This run uses the IHP SG13G2 PDK with a modified .lib file. The gates' delay, capacitance and power values were changed, so the results differ from those of the original IHP SG13G2. The other PDK files (.lef, .gds, wire RC) are unchanged.

--- src/rtl/if_stage.sv ---
`default_nettype none
// ============================================================================
// Module      : if_stage
// Description : Instruction-fetch stage for the LEGv8 single-cycle core.
//               Holds the PC, fetches 32-bit instructions over a req/ack
//               handshake, presents instr/op_code to control and datapath,
//               and advances the PC (sequential or branch) on retire.
//               Optional performance counters are enabled by defining the
//               macro IF_PERF_CNT_EN (adds retired_cnt and stall_cnt).
// Revision    : 1.0 - initial release
// ============================================================================
module if_stage #(
  parameter int              PC_W     = 64,
  parameter logic [PC_W-1:0] RESET_PC = '0
) (
  input  logic            clk,
  input  logic            rst,
  // instruction memory
  output logic            imem_req,
  output logic [PC_W-1:0] imem_addr,
  input  logic            imem_ack,
  input  logic [31:0]     imem_rdata,
  // to control unit / datapath
  output logic [31:0]     instr,
  output logic [10:0]     op_code,
  output logic            instr_valid,
  output logic [PC_W-1:0] pc,
  // from datapath / control unit
  input  logic            retire,
  input  logic            pc_src,
  input  logic [PC_W-1:0] br_offset
`ifdef IF_PERF_CNT_EN
  ,
  output logic [31:0]     retired_cnt,
  output logic [31:0]     stall_cnt
`endif
);

  typedef enum logic [0:0] {
    FETCH = 1'b0,
    ISSUE = 1'b1
  } state_t;

  state_t          state_q, state_d;
  logic [PC_W-1:0] pc_q, pc_d;
  logic [31:0]     instr_q, instr_d;
  logic [PC_W-1:0] w_pc_seq;
  logic [PC_W-1:0] w_pc_br;

  // Both PC candidates wrap modulo 2^PC_W; the shift drops the offset's top 2 bits.
  assign w_pc_seq = pc_q + PC_W'(4);
  assign w_pc_br  = pc_q + (br_offset << 2);

  // State, PC and instruction registers; reset overrides any ack/retire.
  always_ff @(posedge clk) begin
    if (rst) begin
      state_q <= FETCH;
      pc_q    <= RESET_PC;
      instr_q <= '0;
    end else begin
      state_q <= state_d;
      pc_q    <= pc_d;
      instr_q <= instr_d;
    end
  end

  // Next-state and handshake outputs; req/addr stay stable until ack.
  always_comb begin
    state_d     = state_q;
    pc_d        = pc_q;
    instr_d     = instr_q;
    imem_req    = 1'b0;
    instr_valid = 1'b0;
    unique case (state_q)
      FETCH: begin
        imem_req = 1'b1;
        if (imem_ack) begin
          instr_d = imem_rdata;
          state_d = ISSUE;
        end
      end
      ISSUE: begin
        instr_valid = 1'b1;
        if (retire) begin
          pc_d    = pc_src ? w_pc_br : w_pc_seq;
          state_d = FETCH;
        end
      end
      default: state_d = FETCH;
    endcase
  end

  assign imem_addr = pc_q;
  assign pc        = pc_q;
  assign instr     = instr_q;
  assign op_code   = instr_q[31:21];

`ifdef IF_PERF_CNT_EN
  logic [31:0] retired_cnt_q;
  logic [31:0] stall_cnt_q;

  // Free-running wrap-around counters for retired instructions and fetch stalls.
  always_ff @(posedge clk) begin
    if (rst) begin
      retired_cnt_q <= '0;
      stall_cnt_q   <= '0;
    end else begin
      if (state_q == ISSUE && retire) begin
        retired_cnt_q <= retired_cnt_q + 32'd1;
      end
      if (state_q == FETCH && !imem_ack) begin
        stall_cnt_q <= stall_cnt_q + 32'd1;
      end
    end
  end

  assign retired_cnt = retired_cnt_q;
  assign stall_cnt   = stall_cnt_q;
`endif

endmodule
`default_nettype wire

--- config.mk ---
export PLATFORM = ihp-sg13g2
export DESIGN_NAME = if_stage
export DESIGN_NICKNAME = d
export VERILOG_FILES = /design/src/rtl/if_stage.sv
export SDC_FILE = /design/constraint.sdc
export NUM_CORES = 1
export LEC_CHECK = 0
export ABC_AREA = 1
export BUFFER_PORTS_ARGS = -buffer_cell sg13g2_buf_2
export CAP_MARGIN = 20
export CORE_MARGIN = 20
export CORE_UTILIZATION = 35
export CTS_CLUSTER_DIAMETER = 150
export CTS_CLUSTER_SIZE = 8
export DETAILED_ROUTE_END_ITERATION = 8
export LIB_FILES = /design/modified/sg13g2_stdcell_typ_1p20V_25C.lib
export PLACE_DENSITY = 0.56
export SYNTH_ARGS = -nofsm -noshare
export SYNTH_HDL_FRONTEND = slang
export SYNTH_SLANG_ARGS = --single-unit
--- constraint.sdc ---
create_clock -name clk -period 2 [get_ports clk]
set_clock_uncertainty 0.05 [all_clocks]
set_input_delay 0 -clock clk [delete_from_list [all_inputs] [get_ports clk]]
set_output_delay 0 -clock clk [all_outputs]
set_load 0.1 [all_outputs]
--- ihp-sg13g2_excerpts/config.mk ---
# Excerpt of ihp-sg13g2/config.mk
# A value set with ?= is a default, which the design's own settings replace.
export DONT_USE_CELLS += \
sg13g2_lgcp_1 \
sg13g2_sighold \
sg13g2_slgcp_1 \
sg13g2_dfrbp_2
export IO_PLACER_V ?= Metal2
export IO_PLACER_H ?= Metal3
export MIN_ROUTING_LAYER    ?= Metal2
export MAX_ROUTING_LAYER    ?= Metal5
--- ihp-sg13g2_excerpts/tech.lef ---
# Excerpt of ihp-sg13g2/lef/sg13g2_tech.lef
LAYER Metal1
  TYPE ROUTING ;
  DIRECTION HORIZONTAL ;
  PITCH 0.42 ;
  WIDTH 0.16 ;
END Metal1
LAYER Metal2
  TYPE ROUTING ;
  DIRECTION VERTICAL ;
  PITCH 0.48 ;
  WIDTH 0.20 ;
END Metal2
LAYER Metal3
  TYPE ROUTING ;
  DIRECTION HORIZONTAL ;
  PITCH 0.42 ;
  WIDTH 0.20 ;
END Metal3
LAYER Metal4
  TYPE ROUTING ;
  DIRECTION VERTICAL ;
  PITCH 0.48 ;
  WIDTH 0.20 ;
END Metal4
LAYER Metal5
  TYPE ROUTING ;
  DIRECTION HORIZONTAL ;
  PITCH 0.42 ;
  WIDTH 0.20 ;
END Metal5
# Excerpt of ihp-sg13g2/lef/sg13g2_stdcell.lef
SITE CoreSite
  CLASS CORE ;
  SIZE 0.48 BY 3.78 ;
END CoreSite
--- ihp-sg13g2_excerpts/setRC.tcl ---
# Excerpt of ihp-sg13g2/setRC.tcl
# kohm/um and pF/um, for estimates until the routed wires are extracted.
set_layer_rc -layer Metal2 -resistance 2.53519E-03 -capacitance 1.69121E-04
set_layer_rc -layer Metal3 -resistance 1.54329E-03 -capacitance 1.82832E-04
set_layer_rc -layer Metal4 -resistance 6.31424E-04 -capacitance 1.66454E-04
set_layer_rc -layer Metal5 -resistance 6.84051E-04 -capacitance 8.57431E-05
set_wire_rc -signal -resistance 2.07259E-03 -capacitance 1.73072E-04
set_wire_rc -clock -resistance 2.48603E-03 -capacitance 1.44812E-04
--- ihp-sg13g2_excerpts/modified/cells.lib ---
/* modified .lib: these are not the original PDK's values */
/* Excerpt of the modified library that the flow read. It holds, for a selection of cell families,
   the type with the most instances after synthesis (run 1). It also covers part of the worst setup
   path after layout (run 1). Some of that path's arcs have their delay table, with only the index
   points near the path's slews and loads. Of an arc's conditions, only those that set its delay on
   the path are kept. Further tables are examples, with their first few index points only. Other
   cells, attributes and tables are omitted. */
/* /design/modified/sg13g2_stdcell_typ_1p20V_25C.lib (modified) */
library (sg13g2_stdcell_typ_1p20V_25C) {
  delay_model : table_lookup;
  capacitive_load_unit (1,pf);
  leakage_power_unit : "1pW";
  time_unit : "1ns";
  voltage_unit : "1V";
  input_threshold_pct_fall : 50;
  input_threshold_pct_rise : 50;
  nom_voltage : 1.2;
  output_threshold_pct_fall : 50;
  output_threshold_pct_rise : 50;
  slew_lower_threshold_pct_fall : 20;
  slew_lower_threshold_pct_rise : 20;
  slew_upper_threshold_pct_fall : 80;
  slew_upper_threshold_pct_rise : 80;
  power_lut_template (POWER_7x7ds1) {
    variable_1 : input_transition_time;
    variable_2 : total_output_net_capacitance;
  }
  lu_table_template (TIMING_DELAY_7x7ds1) {
    variable_1 : input_net_transition;
    variable_2 : total_output_net_capacitance;
  }
  power_lut_template (passive_POWER_7x1ds1) {
    variable_1 : input_transition_time;
  }
  cell (sg13g2_a21oi_1) {
    area : 9.072;
    cell_leakage_power : 207.203;
    pin (Y) {
      direction : "output";
      function : "!((A1*A2)+B1)";
      max_capacitance : 0.3;
      timing () {
        related_pin : "A1";
        timing_sense : negative_unate;
        timing_type : combinational;
        cell_rise (TIMING_DELAY_7x7ds1) {
          index_1 ("0.0186, 0.0966, 0.174");
          index_2 ("0.001, 0.0234, 0.039");
          values ( \
            "0.0431574, 0.164407, 0.247237", \
            "0.066836, 0.194269, 0.277489", \
            "0.0797977, 0.219376, 0.303655" \
          );
        }
      }
      internal_power () {
        related_pin : "B1";
        rise_power (POWER_7x7ds1) {
          index_1 ("0.0186, 0.0966, 0.174");
          index_2 ("0.001, 0.0234");
          values ( \
            "0.00264574, 0.00317362", \
            "0.00257561, 0.00288001", \
            "0.00275729, 0.0027897" \
          );
        }
      }
    }
    pin (A1) {
      direction : "input";
      capacitance : 0.00247141;
    }
    pin (A2) {
      direction : "input";
      capacitance : 0.00250058;
    }
    pin (B1) {
      direction : "input";
      capacitance : 0.0023602;
    }
  }
  cell (sg13g2_and3_1) {
    area : 12.7008;
    cell_leakage_power : 170.128;
    pin (X) {
      direction : "output";
      function : "(A*B*C)";
      max_capacitance : 0.3;
      timing () {
        related_pin : "A";
        timing_sense : positive_unate;
        timing_type : combinational;
        cell_rise (TIMING_DELAY_7x7ds1) {
          index_1 ("0.0186, 0.0966");
          index_2 ("0.001, 0.0234, 0.039");
          values ( \
            "0.0710213, 0.130751, 0.165482", \
            "0.096143, 0.156276, 0.191235" \
          );
        }
      }
    }
    pin (A) {
      direction : "input";
      capacitance : 0.00213;
    }
    pin (B) {
      direction : "input";
      capacitance : 0.0021121;
    }
    pin (C) {
      direction : "input";
      capacitance : 0.00211888;
    }
  }
  cell (sg13g2_buf_1) {
    area : 7.2576;
    cell_leakage_power : 162.166;
    pin (X) {
      direction : "output";
      function : "A";
      max_capacitance : 0.3;
      timing () {
        related_pin : "A";
        timing_sense : positive_unate;
        timing_type : combinational;
        cell_fall (TIMING_DELAY_7x7ds1) {
          index_1 ("0.0186, 0.0966");
          index_2 ("0.001, 0.0234, 0.039");
          values ( \
            "0.0500634, 0.102496, 0.135635", \
            "0.0812072, 0.135029, 0.168231" \
          );
        }
      }
    }
    pin (A) {
      direction : "input";
      capacitance : 0.00199178;
    }
  }
  cell (sg13g2_dfrbpq_1) {
    area : 48.9888;
    cell_leakage_power : 745.353;
    pin (Q) {
      direction : "output";
      function : "IQ";
      max_capacitance : 0.3;
    }
    pin (CLK) {
      direction : "input";
      capacitance : 0.00193878;
      internal_power () {
        rise_power (passive_POWER_7x1ds1) {
          index_1 ("0.0186, 0.0966, 0.174");
          values ( \
            "0.00706995, 0.00682272, 0.00683962" \
          );
        }
      }
    }
    pin (D) {
      direction : "input";
      capacitance : 0.000993734;
    }
    pin (RESET_B) {
      direction : "input";
      capacitance : 0.00356066;
    }
    ff (IQ,IQN) {
      clear : "RESET_B'";
      clocked_on : "CLK";
      next_state : "D";
    }
  }
  cell (sg13g2_dfrbpq_2) {
    area : 50.8032;
    pin (Q) {
      direction : "output";
      function : "IQ";
      max_capacitance : 0.6;
      timing () {
        related_pin : "CLK";
        timing_sense : non_unate;
        timing_type : rising_edge;
        cell_rise (TIMING_DELAY_7x7ds1) {
          index_1 ("0.0186, 0.0966");
          index_2 ("0.001, 0.0468, 0.078");
          values ( \
            "0.155755, 0.222498, 0.263008", \
            "0.190676, 0.25741, 0.297889" \
          );
        }
      }
    }
    pin (CLK) {
      direction : "input";
      capacitance : 0.00194534;
    }
    pin (D) {
      direction : "input";
      capacitance : 0.000996296;
    }
    pin (RESET_B) {
      direction : "input";
      capacitance : 0.0035915;
    }
    ff (IQ,IQN) {
      clear : "RESET_B'";
      clocked_on : "CLK";
      next_state : "D";
    }
  }
  cell (sg13g2_inv_1) {
    area : 5.4432;
    cell_leakage_power : 124.746;
    pin (Y) {
      direction : "output";
      function : "!(A)";
      max_capacitance : 0.3;
      timing () {
        related_pin : "A";
        timing_sense : negative_unate;
        timing_type : combinational;
        cell_fall (TIMING_DELAY_7x7ds1) {
          index_1 ("0.0186, 0.0966");
          index_2 ("0.001, 0.0234");
          values ( \
            "0.015907, 0.0577186", \
            "0.0317474, 0.09428" \
          );
        }
      }
    }
    pin (A) {
      direction : "input";
      capacitance : 0.00243733;
    }
  }
  cell (sg13g2_nand2b_1) {
    area : 9.072;
    cell_leakage_power : 216.078;
    pin (Y) {
      direction : "output";
      function : "!(!A_N*B)";
      max_capacitance : 0.3;
      timing () {
        related_pin : "A_N";
        timing_sense : positive_unate;
        timing_type : combinational;
        cell_rise (TIMING_DELAY_7x7ds1) {
          index_1 ("0.0186, 0.0966");
          index_2 ("0.001, 0.0234, 0.039");
          values ( \
            "0.0755304, 0.170466, 0.233572", \
            "0.12389, 0.219653, 0.28303" \
          );
        }
      }
    }
    pin (A_N) {
      direction : "input";
      capacitance : 0.00177132;
    }
    pin (B) {
      direction : "input";
      capacitance : 0.00239004;
    }
  }
  cell (sg13g2_nor2_1) {
    area : 7.2576;
    cell_leakage_power : 164.189;
    pin (Y) {
      direction : "output";
      function : "!(A+B)";
      max_capacitance : 0.3;
      timing () {
        related_pin : "B";
        timing_sense : negative_unate;
        timing_type : combinational;
        cell_fall (TIMING_DELAY_7x7ds1) {
          index_1 ("0.0186, 0.0966");
          index_2 ("0.001, 0.0234, 0.039");
          values ( \
            "0.0179897, 0.0604673, 0.088733", \
            "0.0354211, 0.0982204, 0.128897" \
          );
        }
      }
      internal_power () {
        related_pin : "B";
        rise_power (POWER_7x7ds1) {
          index_1 ("0.0186, 0.0966, 0.174");
          index_2 ("0.001, 0.0234, 0.039");
          values ( \
            "0.00145998, 0.00173305, 0.00173469", \
            "0.00140546, 0.0015675, 0.00159072", \
            "0.00150617, 0.00155305, 0.00156549" \
          );
        }
      }
    }
    pin (A) {
      direction : "input";
      capacitance : 0.00285824;
    }
    pin (B) {
      direction : "input";
      capacitance : 0.00274392;
    }
  }
  cell (sg13g2_o21ai_1) {
    area : 9.072;
    cell_leakage_power : 265.944;
    pin (Y) {
      direction : "output";
      function : "!((A1+A2)*B1)";
      max_capacitance : 0.3;
      timing () {
        related_pin : "A1";
        timing_sense : negative_unate;
        timing_type : combinational;
        cell_rise (TIMING_DELAY_7x7ds1) {
          index_1 ("0.0186, 0.0966");
          index_2 ("0.001, 0.0234");
          values ( \
            "0.0909044, 0.304133", \
            "0.129674, 0.348204" \
          );
        }
      }
    }
    pin (A1) {
      direction : "input";
      capacitance : 0.00219151;
    }
    pin (A2) {
      direction : "input";
      capacitance : 0.00217139;
    }
    pin (B1) {
      direction : "input";
      capacitance : 0.00208626;
    }
  }
  cell (sg13g2_tiehi) {
    area : 7.2576;
    cell_leakage_power : 73.1633;
    pin (L_HI) {
      direction : "output";
      function : "1";
    }
  }
  cell (sg13g2_xnor2_1) {
    area : 14.5152;
    cell_leakage_power : 235.668;
    pin (Y) {
      direction : "output";
      function : "!(A^B)";
      max_capacitance : 0.3;
      timing () {
        related_pin : "B";
        timing_sense : positive_unate;
        timing_type : combinational;
        when : "A";
        cell_rise (TIMING_DELAY_7x7ds1) {
          index_1 ("0.0186, 0.0966, 0.174");
          index_2 ("0.001, 0.0234, 0.039");
          values ( \
            "0.0633069, 0.125453, 0.165265", \
            "0.0933078, 0.156856, 0.197037", \
            "0.113161, 0.177541, 0.217915" \
          );
        }
      }
    }
    pin (A) {
      direction : "input";
      capacitance : 0.00393525;
    }
    pin (B) {
      direction : "input";
      capacitance : 0.00356182;
    }
  }
}
# results with the modified .lib
# The excerpt's cells in the synthesized netlist (run 1)
[synth_cell_usage]
columns = ["lib_cell", "count", "total_area_um2"]
rows = [
  ["nor2_1", 217, 1574.9],
  ["a21oi_1", 190, 1723.7],
  ["inv_1", 165, 898.1],
  ["buf_1", 98, 711.2],
  ["dfrbpq_1", 95, 4653.9],
  ["xnor2_1", 50, 725.8],
  ["and3_1", 38, 482.6],
  ["nand2b_1", 36, 326.6],
  ["o21ai_1", 5, 45.4],
  ["tiehi", 1, 7.3],
  ["other types (24)", 270, 3040.4],
  ["total", 1165, 14189.9],
]

# Slew, load and delay along the final worst setup path (run 1)
# Extracted parasitics: loads include the wires, and delays are computed at the effective capacitance, not at the whole load.
[layout_launch]
path_type = "register -> register"
launch_clk_at_ns = 0.2615
[layout_arcs]
columns = ["lib_cell", "arc", "edge_in_out", "input_wire_delay_ns", "input_slew_ns", "fanout", "load_cap_pF", "arc_delay_ns"]
rows = [
  ["dfrbpq_2", "CLK->Q", "rise->rise", 0.0000, 0.0249, 4, 0.0201, 0.1863],
  ["xnor2_1", "A->Y", "rise->rise", 0.0002, 0.0492, 2, 0.0122, 0.1231],
  ["nor2_2", "A->Y", "rise->fall", 0.0001, 0.1186, 1, 0.0079, 0.0552],
  ["inv_2", "A->Y", "fall->rise", 0.0001, 0.0338, 1, 0.0123, 0.0308],
  ["nor2_2", "A->Y", "rise->fall", 0.0003, 0.0270, 1, 0.0122, 0.0334],
  ["nor2b_2", "A->Y", "fall->rise", 0.0002, 0.0316, 2, 0.0116, 0.0542],
  ["nor2b_2", "A->Y", "rise->fall", 0.0001, 0.0532, 2, 0.0103, 0.0347],
  ["nor2b_2", "A->Y", "fall->rise", 0.0001, 0.0271, 2, 0.0121, 0.0543],
  ["nor3_2", "B->Y", "rise->fall", 0.0002, 0.0542, 2, 0.0083, 0.0395],
  ["buf_1", "A->X", "fall->fall", 0.0001, 0.0402, 1, 0.0078, 0.0746],
  ["nor2b_2", "A->Y", "fall->rise", 0.0001, 0.0318, 2, 0.0135, 0.0590],
  ["nor2b_2", "A->Y", "rise->fall", 0.0002, 0.0593, 3, 0.0168, 0.0445],
  ["[... 14 more ...]", "-", "-", "-", "-", "-", "-", "-"],
  ["buf_1", "A->X", "rise->rise", 0.0001, 0.0261, 1, 0.0043, 0.0595],
  ["buf_1", "A->X", "rise->rise", 0.0000, 0.0260, 1, 0.0034, 0.0568],
  ["buf_1", "A->X", "rise->rise", 0.0000, 0.0227, 1, 0.0037, 0.0565],
  ["buf_1", "A->X", "rise->rise", 0.0000, 0.0238, 1, 0.0034, 0.0561],
  ["buf_1", "A->X", "rise->rise", 0.0000, 0.0228, 1, 0.0054, 0.0613],
  ["buf_2", "A->X", "rise->rise", 0.0001, 0.0299, 2, 0.0153, 0.0792],
  ["inv_1", "A->Y", "rise->fall", 0.0003, 0.0397, 1, 0.0029, 0.0241],
  ["a21oi_1", "A1->Y", "fall->rise", 0.0000, 0.0154, 1, 0.0044, 0.0603],
  ["xnor2_1", "B->Y", "rise->rise", 0.0000, 0.0578, 1, 0.0036, 0.0856],
  ["nor2_1", "B->Y", "rise->fall", 0.0000, 0.0602, 1, 0.0040, 0.0343],
  ["a21oi_1", "B1->Y", "fall->rise", 0.0001, 0.0368, 1, 0.0032, 0.0590],
  ["nor2_1", "B->Y", "rise->fall", 0.0000, 0.0556, 1, 0.0018, 0.0282],
]
[layout_path_end]
arrival_ns = 2.5662
t_required_ns = 2.1041
setup_slack_ns = -0.4620

# results with the modified .lib
==> metrics.yaml, run 1 <==
layout.nets: 1975
htreeDepth: 4
cts_tree: "built"
antenna_found_initial: 0
syn_area_um2: 14200
post-place-ws_ns: -0.326
core.rowCount: 52
drv_fanout: 1
dp_hpwl_um: 32100
gp_congestion: 0.586
min_path_type: "primary input to flop"
synth_seq_cells: 95
num_vias: 9268
grt_pass1_wl_um: 64600
path_clk_slew_ns: 0.03
period_needed_ns: 2.46
worstPathRequired_ns: 2.10
p_leak_nw: 1680
cts_buffers: 17
wl_metal2_um: 22100
dieArea_um2: 58300
first_global_vias: 9806
finalCritPeriodShare_pct: 123
syn_area_per_cell_um2: 12.2
hold_viol_final: 0
metal3_wirelength_um: 17900
slew_headroom_pct: 89.4
io_pins: 274
layout-drive-gt1-share_pct: 23.6
setup_viol: 34
hold_slack_ns: 0.0363
max-cap-violations: 0
cts_root_buf: "buf_8"
synth_cell_types: 34
diodes: 0
grt_setup_unrepaired: "yes"
cp_max_fo: 4
routed_wl_um: 41200
drtIter0Drc: 413
yosysWarnings: 1
status: "complete, but fails checks"
synth_area_leaders: "dfrbpq_1 (33%), a21oi_1 (12%), nor2_1 (11%), inv_1 (6.3%), xnor2_1 (5.1%)"
core-area_um2: 39500
cts.sink_count: 95
area.sequential_um2: 4670
failed_checks: "fanout limit, setup timing"
fp.dieW_um: 241
grt_usage_pct: 9.51
worstPathArrival_ns: 2.57
max_clock_freq_mhz: 406
nFillCells: 2458
synthesis.instances: 1165
dr.pass1.iters: 4
cp_top_family: "buffers and inverters"
cp_common_cell: "buf_1"
worst_pin_slew_ns: 0.267
multi_input_area_um2: 7630
overflow: 0
syn_to_final_growth_pct: 47.3
final.setup.worst_slack_ns: -0.462
start_util_pct: 35.9
crit_path_end_kind: "flop"
synth-main-ff-cell: "dfrbpq_1"
cp_slowest_cell: "dfrbpq_2"
ys_seq_area_share_pct: 32.8
vdd_drop_max_mv: 5.26
port_buffers: 267
cts_max_path_buffers: 2
slew_violations: 0
maxUsedRoutingLayer: "Metal4"
clk_latency_ns: 0.27
placed_area_um2: 18500
p_per_area_nw_per_um2: 234
yosys.area.top_type: "dfrbpq_1"
power_mw: 4.90
antenna_left: 0
drt-vias-per-instance: 4.91
grt_max_degree: 17
path_buf_inv: 18
yosysTopAreaCellShare_pct: 32.8
avgRoutedWirePerCell_um: 21.9
critPathKind: "flop to flop"
drc_errors: 0
startpoint_type: "flop"
die_y_um: 241
final_area_um2: 20900
wl_metal4_um: 1250
n_tap_cell: 0
cpPeakStageDelay_ns: 0.19
## layout by cell type, fill, tap and decap left out, drive strengths merged
master	count
o21ai	5
nand2	28
a21oi	199
buf	707
inv	171
xnor2	50
dlygate4sd3	36
and2	11
dfrbpq	95
nor3	81
a21o	3
a22oi	14
tiehi	95
xor2	2
and3	38
nor4	2
tielo	4
nand2b	37
a221oi	8
nor2	237
nor2b	63
## tightest hold or removal path: stages
cell and delay (ns):
buf_2 0.05, a21oi_1 0.06, a21oi_1 0.06, a21oi_1 0.04, xnor2_1 0.07, a22oi_1 0.04
## area by class of cell
cell class	instances	share of cell area (%)
clock buffers	31	4.07
tie cells	99	3.44
flip-flops and latches	95	22.3
inverters	171	4.72
multi-input cells	778	36.5
repair buffers	712	28.9
## cell usage after synthesis, types with 3 or more instances
master / instances
nor2_1: 217
a21oi_1: 190
nor2b_1: 20
a21oi_2: 9
buf_2: 4
nor3_1: 70
nor2b_2: 43
dlygate4sd2_1: 4
nand2b_1: 36
and3_1: 38
a22oi_1: 14
buf_8: 8
nor2_2: 20
inv_1: 165
dfrbpq_1: 95
nand2_1: 27
buf_1: 98
inv_2: 3
a221oi_1: 8
a21o_1: 3
and2_1: 11
o21ai_1: 5
buf_4: 4
xnor2_1: 50
nor3_2: 11
## layer usage
layer	vias up	track usage, %
Metal4	0	0.458
Metal1	5050	-
Metal5	-	0
Metal2	4048	23.8
Metal3	170	14.8
## power breakdown
part / total (mW) / switching (mW) / internal (mW)
Clock: 1.52 / 0.568 / 0.953
Combinational: 1.56 / 1.17 / 0.389
Sequential: 1.81 / 0.0668 / 1.74
## per-stage QoR
| stage | std cells | setup TNS [ns] | util [%] |
|---|---|---|---|
| 6_report | 1886 | -9.73 | 52.9 |
| 5_1_grt | 1886 | -17.14 | 52.9 |
| 4_1_cts | 1944 | -5.52 | 53.6 |
| 3_5_place_dp | 1715 | -5.14 | 46.9 |
| 3_3_place_gp | 1715 | -4.41 | 46.9 |
| 2_1_floorplan | 1262 | -3.54 | - |
## state kept, by name, indices dropped and copies added (netlist names)
signal / cells
instr: 32
state_q: 1
imem_addr: 62
## logic make-up after synthesis
family | after synthesis | synth area share [%]
buffers and inverters | 290 | 14.6
other | 2 | 0.102
xor gates and xnor gates | 52 | 5.32
DFF | 95 | 32.8
AOI/OAI and AO/OA | 229 | 15.5
and+or+nand+nor | 497 | 31.6
## worst paths after layout
kind | endpoint | startpoint | depth (start not counted) | slack (ns)
setup / recovery | imem_addr[20]$_SDFFE_PP0P_ | imem_addr[4]$_SDFFE_PP0P_ | 37 | -0.46
hold / removal | imem_addr[27]$_SDFFE_PP0P_ | br_offset[24] | 6 | 0.04
setup reg to reg | imem_addr[20]$_SDFFE_PP0P_ | imem_addr[4]$_SDFFE_PP0P_ | 37 | -0.46
hold reg to reg | instr[5]$_SDFFE_PP0P_ | instr[5]$_SDFFE_PP0P_ | 2 | 0.22
## timing repair
item | in CTS | in global routing
endpoints found under the setup margin | 24 | 42
gates resized for setup | 8 | 41
hold buffers | 36 | 0
hold endpoints to repair | 36 | 0
setup buffers | 168 | 32
pin swaps | 8 | 20
No activity file was read; power rests on OpenSTA's default activity.
==> inputs of run 2 (changes only) <==
--- a/config.mk
+++ b/config.mk
@@ -9,12 +9,12 @@
 export BUFFER_PORTS_ARGS = -buffer_cell sg13g2_buf_2
 export CAP_MARGIN = 20
 export CORE_MARGIN = 20
-export CORE_UTILIZATION = 35
+export CORE_UTILIZATION = 39
 export CTS_CLUSTER_DIAMETER = 150
 export CTS_CLUSTER_SIZE = 8
 export DETAILED_ROUTE_END_ITERATION = 8
 export LIB_FILES = /design/modified/sg13g2_stdcell_typ_1p20V_25C.lib
-export PLACE_DENSITY = 0.56
+export PLACE_DENSITY = 0.62
 export SYNTH_ARGS = -nofsm -noshare
 export SYNTH_HDL_FRONTEND = slang
 export SYNTH_SLANG_ARGS = --single-unit
# results with the modified .lib
==> run 2 against run 1 <==
Against the previous run:
- the run still ends with fanout limit, setup timing unresolved
- critical path type unchanged
- highest routed layer unchanged
- global-route usage rose by 0.33 points
- via count fell by 3.6%
- non-clock buffer count fell by 79
- core utilization rose by 4.9 points
- cell count fell by 4.2%
- largest power group unchanged
- maximum frequency rose by 7.3%
- sequential cell count did not move
- first-iteration DRC count fell by 24%
- total power fell by 0.33%
- critical endpoint is now imem_addr[52]$_SDFFE_PP0P_
- clock-buffer cell count did not move
==> metrics.yaml, run 2 (synthesis gave the netlist of run 1 again) <==
p_per_area_nw_per_um2: 239  # +2.2%
num_vias: 8936  # -3.6%
final.setup.worst_slack_ns: -0.295  # +0.167 ns
cts.sink_count: 95  # unchanged
overflow: 0  # unchanged
dieArea_um2: 53200  # -8.6%
cp_top_family: "simple AND/OR/NAND/NOR gates"
syn_to_final_growth_pct: 43.6
cp_common_cell: "nor2b_2"
worst_pin_slew_ns: 0.261  # -0.00583 ns
first_global_vias: 9369  # -4.5%
htreeDepth: 4  # unchanged
cts_max_path_buffers: 2  # unchanged
grt_usage_pct: 9.84  # +0.33 points
path_buf_inv: 3  # -15
mostFrequentLayoutCells: "buf_1 (321), buf_2 (284), nor2_1 (201), a21oi_1 (184), inv_1 (158)"
slew_violations: 0  # unchanged
cp_slowest_cell: "dfrbpq_2"
critPathKind: "flop to flop"
core-area_um2: 35300  # -11%
worstPathArrival_ns: 2.40  # -0.17 ns
drv_fanout: 1  # unchanged
grt_pass1_wl_um: 61600  # -4.6%
use_metal4_pct: 0.106  # -0.35 points
routed_wl_um: 39300  # -4.7%
port_buffers: 267  # unchanged
fp.dieW_um: 231  # -4.4%
diodes: 0  # unchanged
die_y_um: 231  # -4.4%
busiest_layer: "Metal2"
antenna_found_initial: 0  # unchanged
hold_viol_final: 0  # unchanged
clk_latency_ns: 0.27  # about the same
drtIter0Drc: 312  # -24%
cts_root_buf: "buf_8"
cpPeakStageDelay_ns: 0.18  # about the same
max_clock_freq_mhz: 436  # +7.3%
start_util_pct: 40.2  # +4.3 points
p_leak_nw: 1390  # -18%
avgRoutedWirePerCell_um: 21.7  # -0.56%
startpoint_type: "flop"
slew_headroom_pct: 89.6  # +0.23 points
drc_errors: 0  # unchanged
io_pins: 274  # unchanged
dp_hpwl_um: 31200  # -2.9%
largest_reg_flops: 62  # unchanged
path_clk_slew_ns: 0.03  # about the same
status: "complete, but fails checks"
cts_tree: "built"
core.rowCount: 49  # -5.8%
placed_area_um2: 18300  # -1.5%
finalCritPeriodShare_pct: 115  # -8.4 points
period_needed_ns: 2.29  # -0.167 ns
final_area_um2: 20400  # -2.5%
placed_cells: 1676  # -2.3%
dr.pass1.iters: 4  # unchanged
gp_congestion: 0.609  # +3.9%
antenna_left: 0  # unchanged
grt_setup_unrepaired: "yes"
globalRoutemetal3Util_pct: 15.6  # +0.80 points
layout-drive-gt1-share_pct: 24.8  # +1.3 points
layout.nets: 1896  # -4.0%
crit_path_end_kind: "flop"
worstPathRequired_ns: 2.10  # about the same
setup_viol: 24  # -29%
max-cap-violations: 0  # unchanged
grt_max_degree: 17  # unchanged
cts_buffers: 17  # unchanged
cp_max_fo: 4  # unchanged
utilization_pct: 57.7  # +4.9 points
min_path_type: "primary input to flop"
post-place-ws_ns: -0.311  # +0.0150 ns
layoutNonFillerInstCount: 1807  # -4.2%
final_common_cell: "buf_1"
nFillCells: 2134  # -13%
vdd_drop_max_mv: 9.69  # +84%
drt-vias-per-instance: 4.95  # +0.63%
n_tap_cell: 0  # unchanged
failed_checks: "fanout limit, setup timing"
gr-usage-metal2_pct: 24.7  # +0.84 points
-- run 2: cell count changes in the layout (fill, tap and decap cells not counted), moves of 3 or more --
cell,delta
buf_1,-85
nor3_1,-5
nor3_2,+5
buf_2,+4
nor2_1,+4
nor2_2,-4
a21oi_1,+3
a21oi_2,-3
dlygate4sd3_1,+3
-- run 2: routing by layer --
metal / vias up / wire length (um)
Metal5: - / 0
Metal4: 0 / 774
Metal3: 130 / 17100
Metal2: 3922 / 21400
Metal1: 4884 / -
-- run 2: stage by stage --
stage	hold slack [ns]	power, mW	TNS, ns
3_5_place_dp	0.106	3.31	-5.08
6_report	0.0294	4.88	-4.93
2_1_floorplan	0.0451	2.95	-3.54
5_1_grt	0.0158	5.14	-10.48
4_1_cts	0.00484	4.92	-5.83
3_3_place_gp	0.104	3.29	-3.46
-- run 2: final cells by class --
type	instances	area, um^2	share of cell area (%)
flip-flops and latches	95	4670	22.9
clock buffers	31	851	4.18
multi-input cells	778	7640	37.5
inverters	171	992	4.87
repair buffers	633	5510	27.0
tie cells	99	719	3.53
-- run 2: worst paths after layout --
check / start / to / slack (ns) / cells past startpoint
max: imem_addr[5]$_SDFFE_PP0P_ / imem_addr[52]$_SDFFE_PP0P_ / -0.29 / 40
min: br_offset[7] / imem_addr[10]$_SDFFE_PP0P_ / 0.03 / 7
max reg2reg: imem_addr[5]$_SDFFE_PP0P_ / imem_addr[52]$_SDFFE_PP0P_ / -0.29 / 40
min reg2reg: instr[1]$_SDFFE_PP0P_ / instr[1]$_SDFFE_PP0P_ / 0.22 / 2
-- run 2: tightest hold or removal path: stages --
cell     delay, ns
buf_2         0.05
a21oi_1       0.06
a21oi_1       0.04
xnor2_1       0.07
nor2_1        0.02
a21oi_1       0.04
nor2_1        0.02
-- run 2: where the power goes --
group          internal, mW  switching [mW]
clock                 0.953           0.563
sequential             1.74          0.0659
combinational         0.385            1.17
-- run 2: timing repair --
action / 4_1_cts / 5_1_grt
setup endpoints to repair: 24 / 37
hold buffers: 39 / 0
hold endpoints to repair: 39 / 0
setup buffers: 111 / 14
gates resized for setup: 10 / 37
pin swaps: 24 / 35
==> inputs of run 3 (changes only) <==
--- a/config.mk
+++ b/config.mk
@@ -6,7 +6,7 @@
 export NUM_CORES = 1
 export LEC_CHECK = 0
 export ABC_AREA = 1
-export BUFFER_PORTS_ARGS = -buffer_cell sg13g2_buf_2
+export BUFFER_PORTS_ARGS = -buffer_cell sg13g2_buf_4
 export CAP_MARGIN = 20
 export CORE_MARGIN = 20
 export CORE_UTILIZATION = 39
# results with the modified .lib
==> run 3 against run 2 <==
Against the previous run:
- the run still ends with fanout limit, setup timing unresolved
- core utilization grew 5.7 points
- clock power is essentially flat
- global-route usage grew 0.56 points
- register-to-register slack lost 0.49 ns
- die area is the same
- first-iteration DRC count grew 54%
- cell count grew 4.0%
- non-clock buffer count grew 72
- setup slack lost 0.49 ns
- final area grew 9.8%
- largest cell class unchanged
==> metrics.yaml, run 3 (synthesis gave the netlist of run 1 again) <==
status: "complete, but fails checks"
drtIter0Drc: 482  # +54%
cp_max_fo: 4  # unchanged
port_buffers: 267  # unchanged
metal3_wirelength_um: 18100  # +5.5%
final_common_cell: "buf_1"
power_mw: 5.01  # +2.6%
startpoint_type: "flop"
worstPathArrival_ns: 2.89  # +0.49 ns
worst_pin_slew_ns: 0.238  # -0.0234 ns
wl_metal4_um: 2500  # +220%
drc_errors: 0  # unchanged
grt_setup_unrepaired: "yes"
layout-drive-gt1-share_pct: 24.6  # -0.21 points
drv_fanout: 1  # unchanged
antenna_found_initial: 0  # unchanged
crit_path_end_kind: "flop"
core-area_um2: 35300  # unchanged
core.rowCount: 49  # unchanged
cpPeakStageDelay_ns: 0.18  # about the same
p_leak_nw: 1330  # -4.1%
setup_tns_ns: -11.95  # -7.02 ns
critPathKind: "flop to flop"
period_needed_ns: 2.78  # +0.486 ns
cts_max_path_buffers: 2  # unchanged
area.sequential_um2: 4670  # unchanged
p_per_area_nw_per_um2: 224  # -6.6%
grt_usage_pct: 10.4  # +0.56 points
cts.sink_count: 95  # unchanged
slew_headroom_pct: 90.5  # +0.93 points
drt-vias-per-instance: 5.04  # +1.9%
hold_viol_final: 0  # unchanged
mostFrequentLayoutCells: "buf_1 (386), buf_4 (267), nor2_1 (196), a21oi_1 (179), inv_1 (160)"
dp_hpwl_um: 32400  # +4.1%
gp_congestion: 0.604  # -0.85%
utilization_pct: 63.4  # +5.7 points
cts_tree: "built"
first_global_vias: 9445  # +0.81%
vdd_drop_max_mv: 11.9  # +23%
nFillCells: 1916  # -10%
dr.pass1.iters: 5  # +1
syn_to_final_growth_pct: 57.8
worstPathRequired_ns: 2.10  # about the same
fp.dieW_um: 231  # unchanged
failed_checks: "fanout limit, setup timing"
cp_common_cell: "buf_1"
cp_slowest_cell: "dfrbpq_2"
slew_violations: 0  # unchanged
max_clock_freq_mhz: 360  # -17%
post-place-ws_ns: -0.340  # -0.0290 ns
grt_max_degree: 17  # unchanged
max-cap-violations: 0  # unchanged
multi_input_area_um2: 7670  # +0.45%
die_y_um: 231  # unchanged
routed_wl_um: 43100  # +9.7%
path_clk_slew_ns: 0.03  # about the same
start_util_pct: 40.2  # unchanged
clk_latency_ns: 0.27  # about the same
overflow: 0  # unchanged
finalCritPeriodShare_pct: 139  # +24 points
min_path_type: "primary input to flop"
antenna_left: 0  # unchanged
cts_buffers: 17  # unchanged
grt_pass1_wl_um: 64600  # +4.9%
wl_metal2_um: 22500  # +5.4%
final.setup.worst_slack_ns: -0.781  # -0.486 ns
dieArea_um2: 53200  # unchanged
htreeDepth: 4  # unchanged
num_vias: 9464  # +5.9%
setup_viol: 36  # +50%
n_tap_cell: 0  # unchanged
largest_reg_flops: 62  # unchanged
hold_slack_ns: 0.0329  # +0.00347 ns
diodes: 0  # unchanged
layout.nets: 1968  # +3.8%
io_pins: 274  # unchanged
cts_root_buf: "buf_8"
avgRoutedWirePerCell_um: 22.9  # +5.5%
==> run 3: what timing repair did <==
action	in CTS	in global routing
pin swaps	13	22
endpoints found under the setup margin	24	39
hold endpoints to repair	38	0
resized for setup	19	43
setup buffers	130	63
hold buffers	39	0
==> run 3: path summary, 6_finish.rpt <==
kind	from	slack (ns)	cells after the start	to
max	imem_addr[5]$_SDFFE_PP0P_	-0.78	36	imem_addr[7]$_SDFFE_PP0P_
min	br_offset[58]	0.03	7	imem_addr[60]$_SDFFE_PP0P_
max reg2reg	imem_addr[5]$_SDFFE_PP0P_	-0.78	36	imem_addr[7]$_SDFFE_PP0P_
min reg2reg	instr[0]$_SDFFE_PP0P_	0.22	2	instr[0]$_SDFFE_PP0P_
==> run 3: layer usage <==
layer	share of wire [%]	GRT usage (%)	vias to the layer above
Metal5	0.030	0	-
Metal4	5.8	0.374	4
Metal3	42	15.8	323
Metal2	52	26.6	4111
Metal1	-	-	5026
==> run 3: area by class of cell <==
type / count / area share [%]
Clock buffer: 31 / 3.80
Inverter: 171 / 4.42
Multi-Input combinational cell: 778 / 34.3
Sequential cell: 95 / 20.8
Tie cell: 99 / 3.21
Timing Repair Buffer: 705 / 33.4
==> run 3: stage by stage <==
stage,instance area (um^2),cells
floorplan,15000,1262
global placement,19700,1683
detailed placement,19700,1683
CTS,22200,1880
global route,22400,1879
finish,22400,1879
==> run 3: power breakdown <==
group | switching (mW) | internal [mW]
Clock | 0.552 | 0.953
Sequential | 0.0735 | 1.75
Combinational | 1.19 | 0.490
Total | 1.82 | 3.19
==> run 3: worst max-delay path, delay by kind of cell, from the launching register on <==
family / cells / cell delay, ns
buffers and inverters: 26 / 1.80
AND/OR/NAND/NOR: 7 / 0.36
XOR/XNOR: 2 / 0.22
flip-flops: 1 / 0.18
AO/OA/AOI/OAI: 1 / 0.04
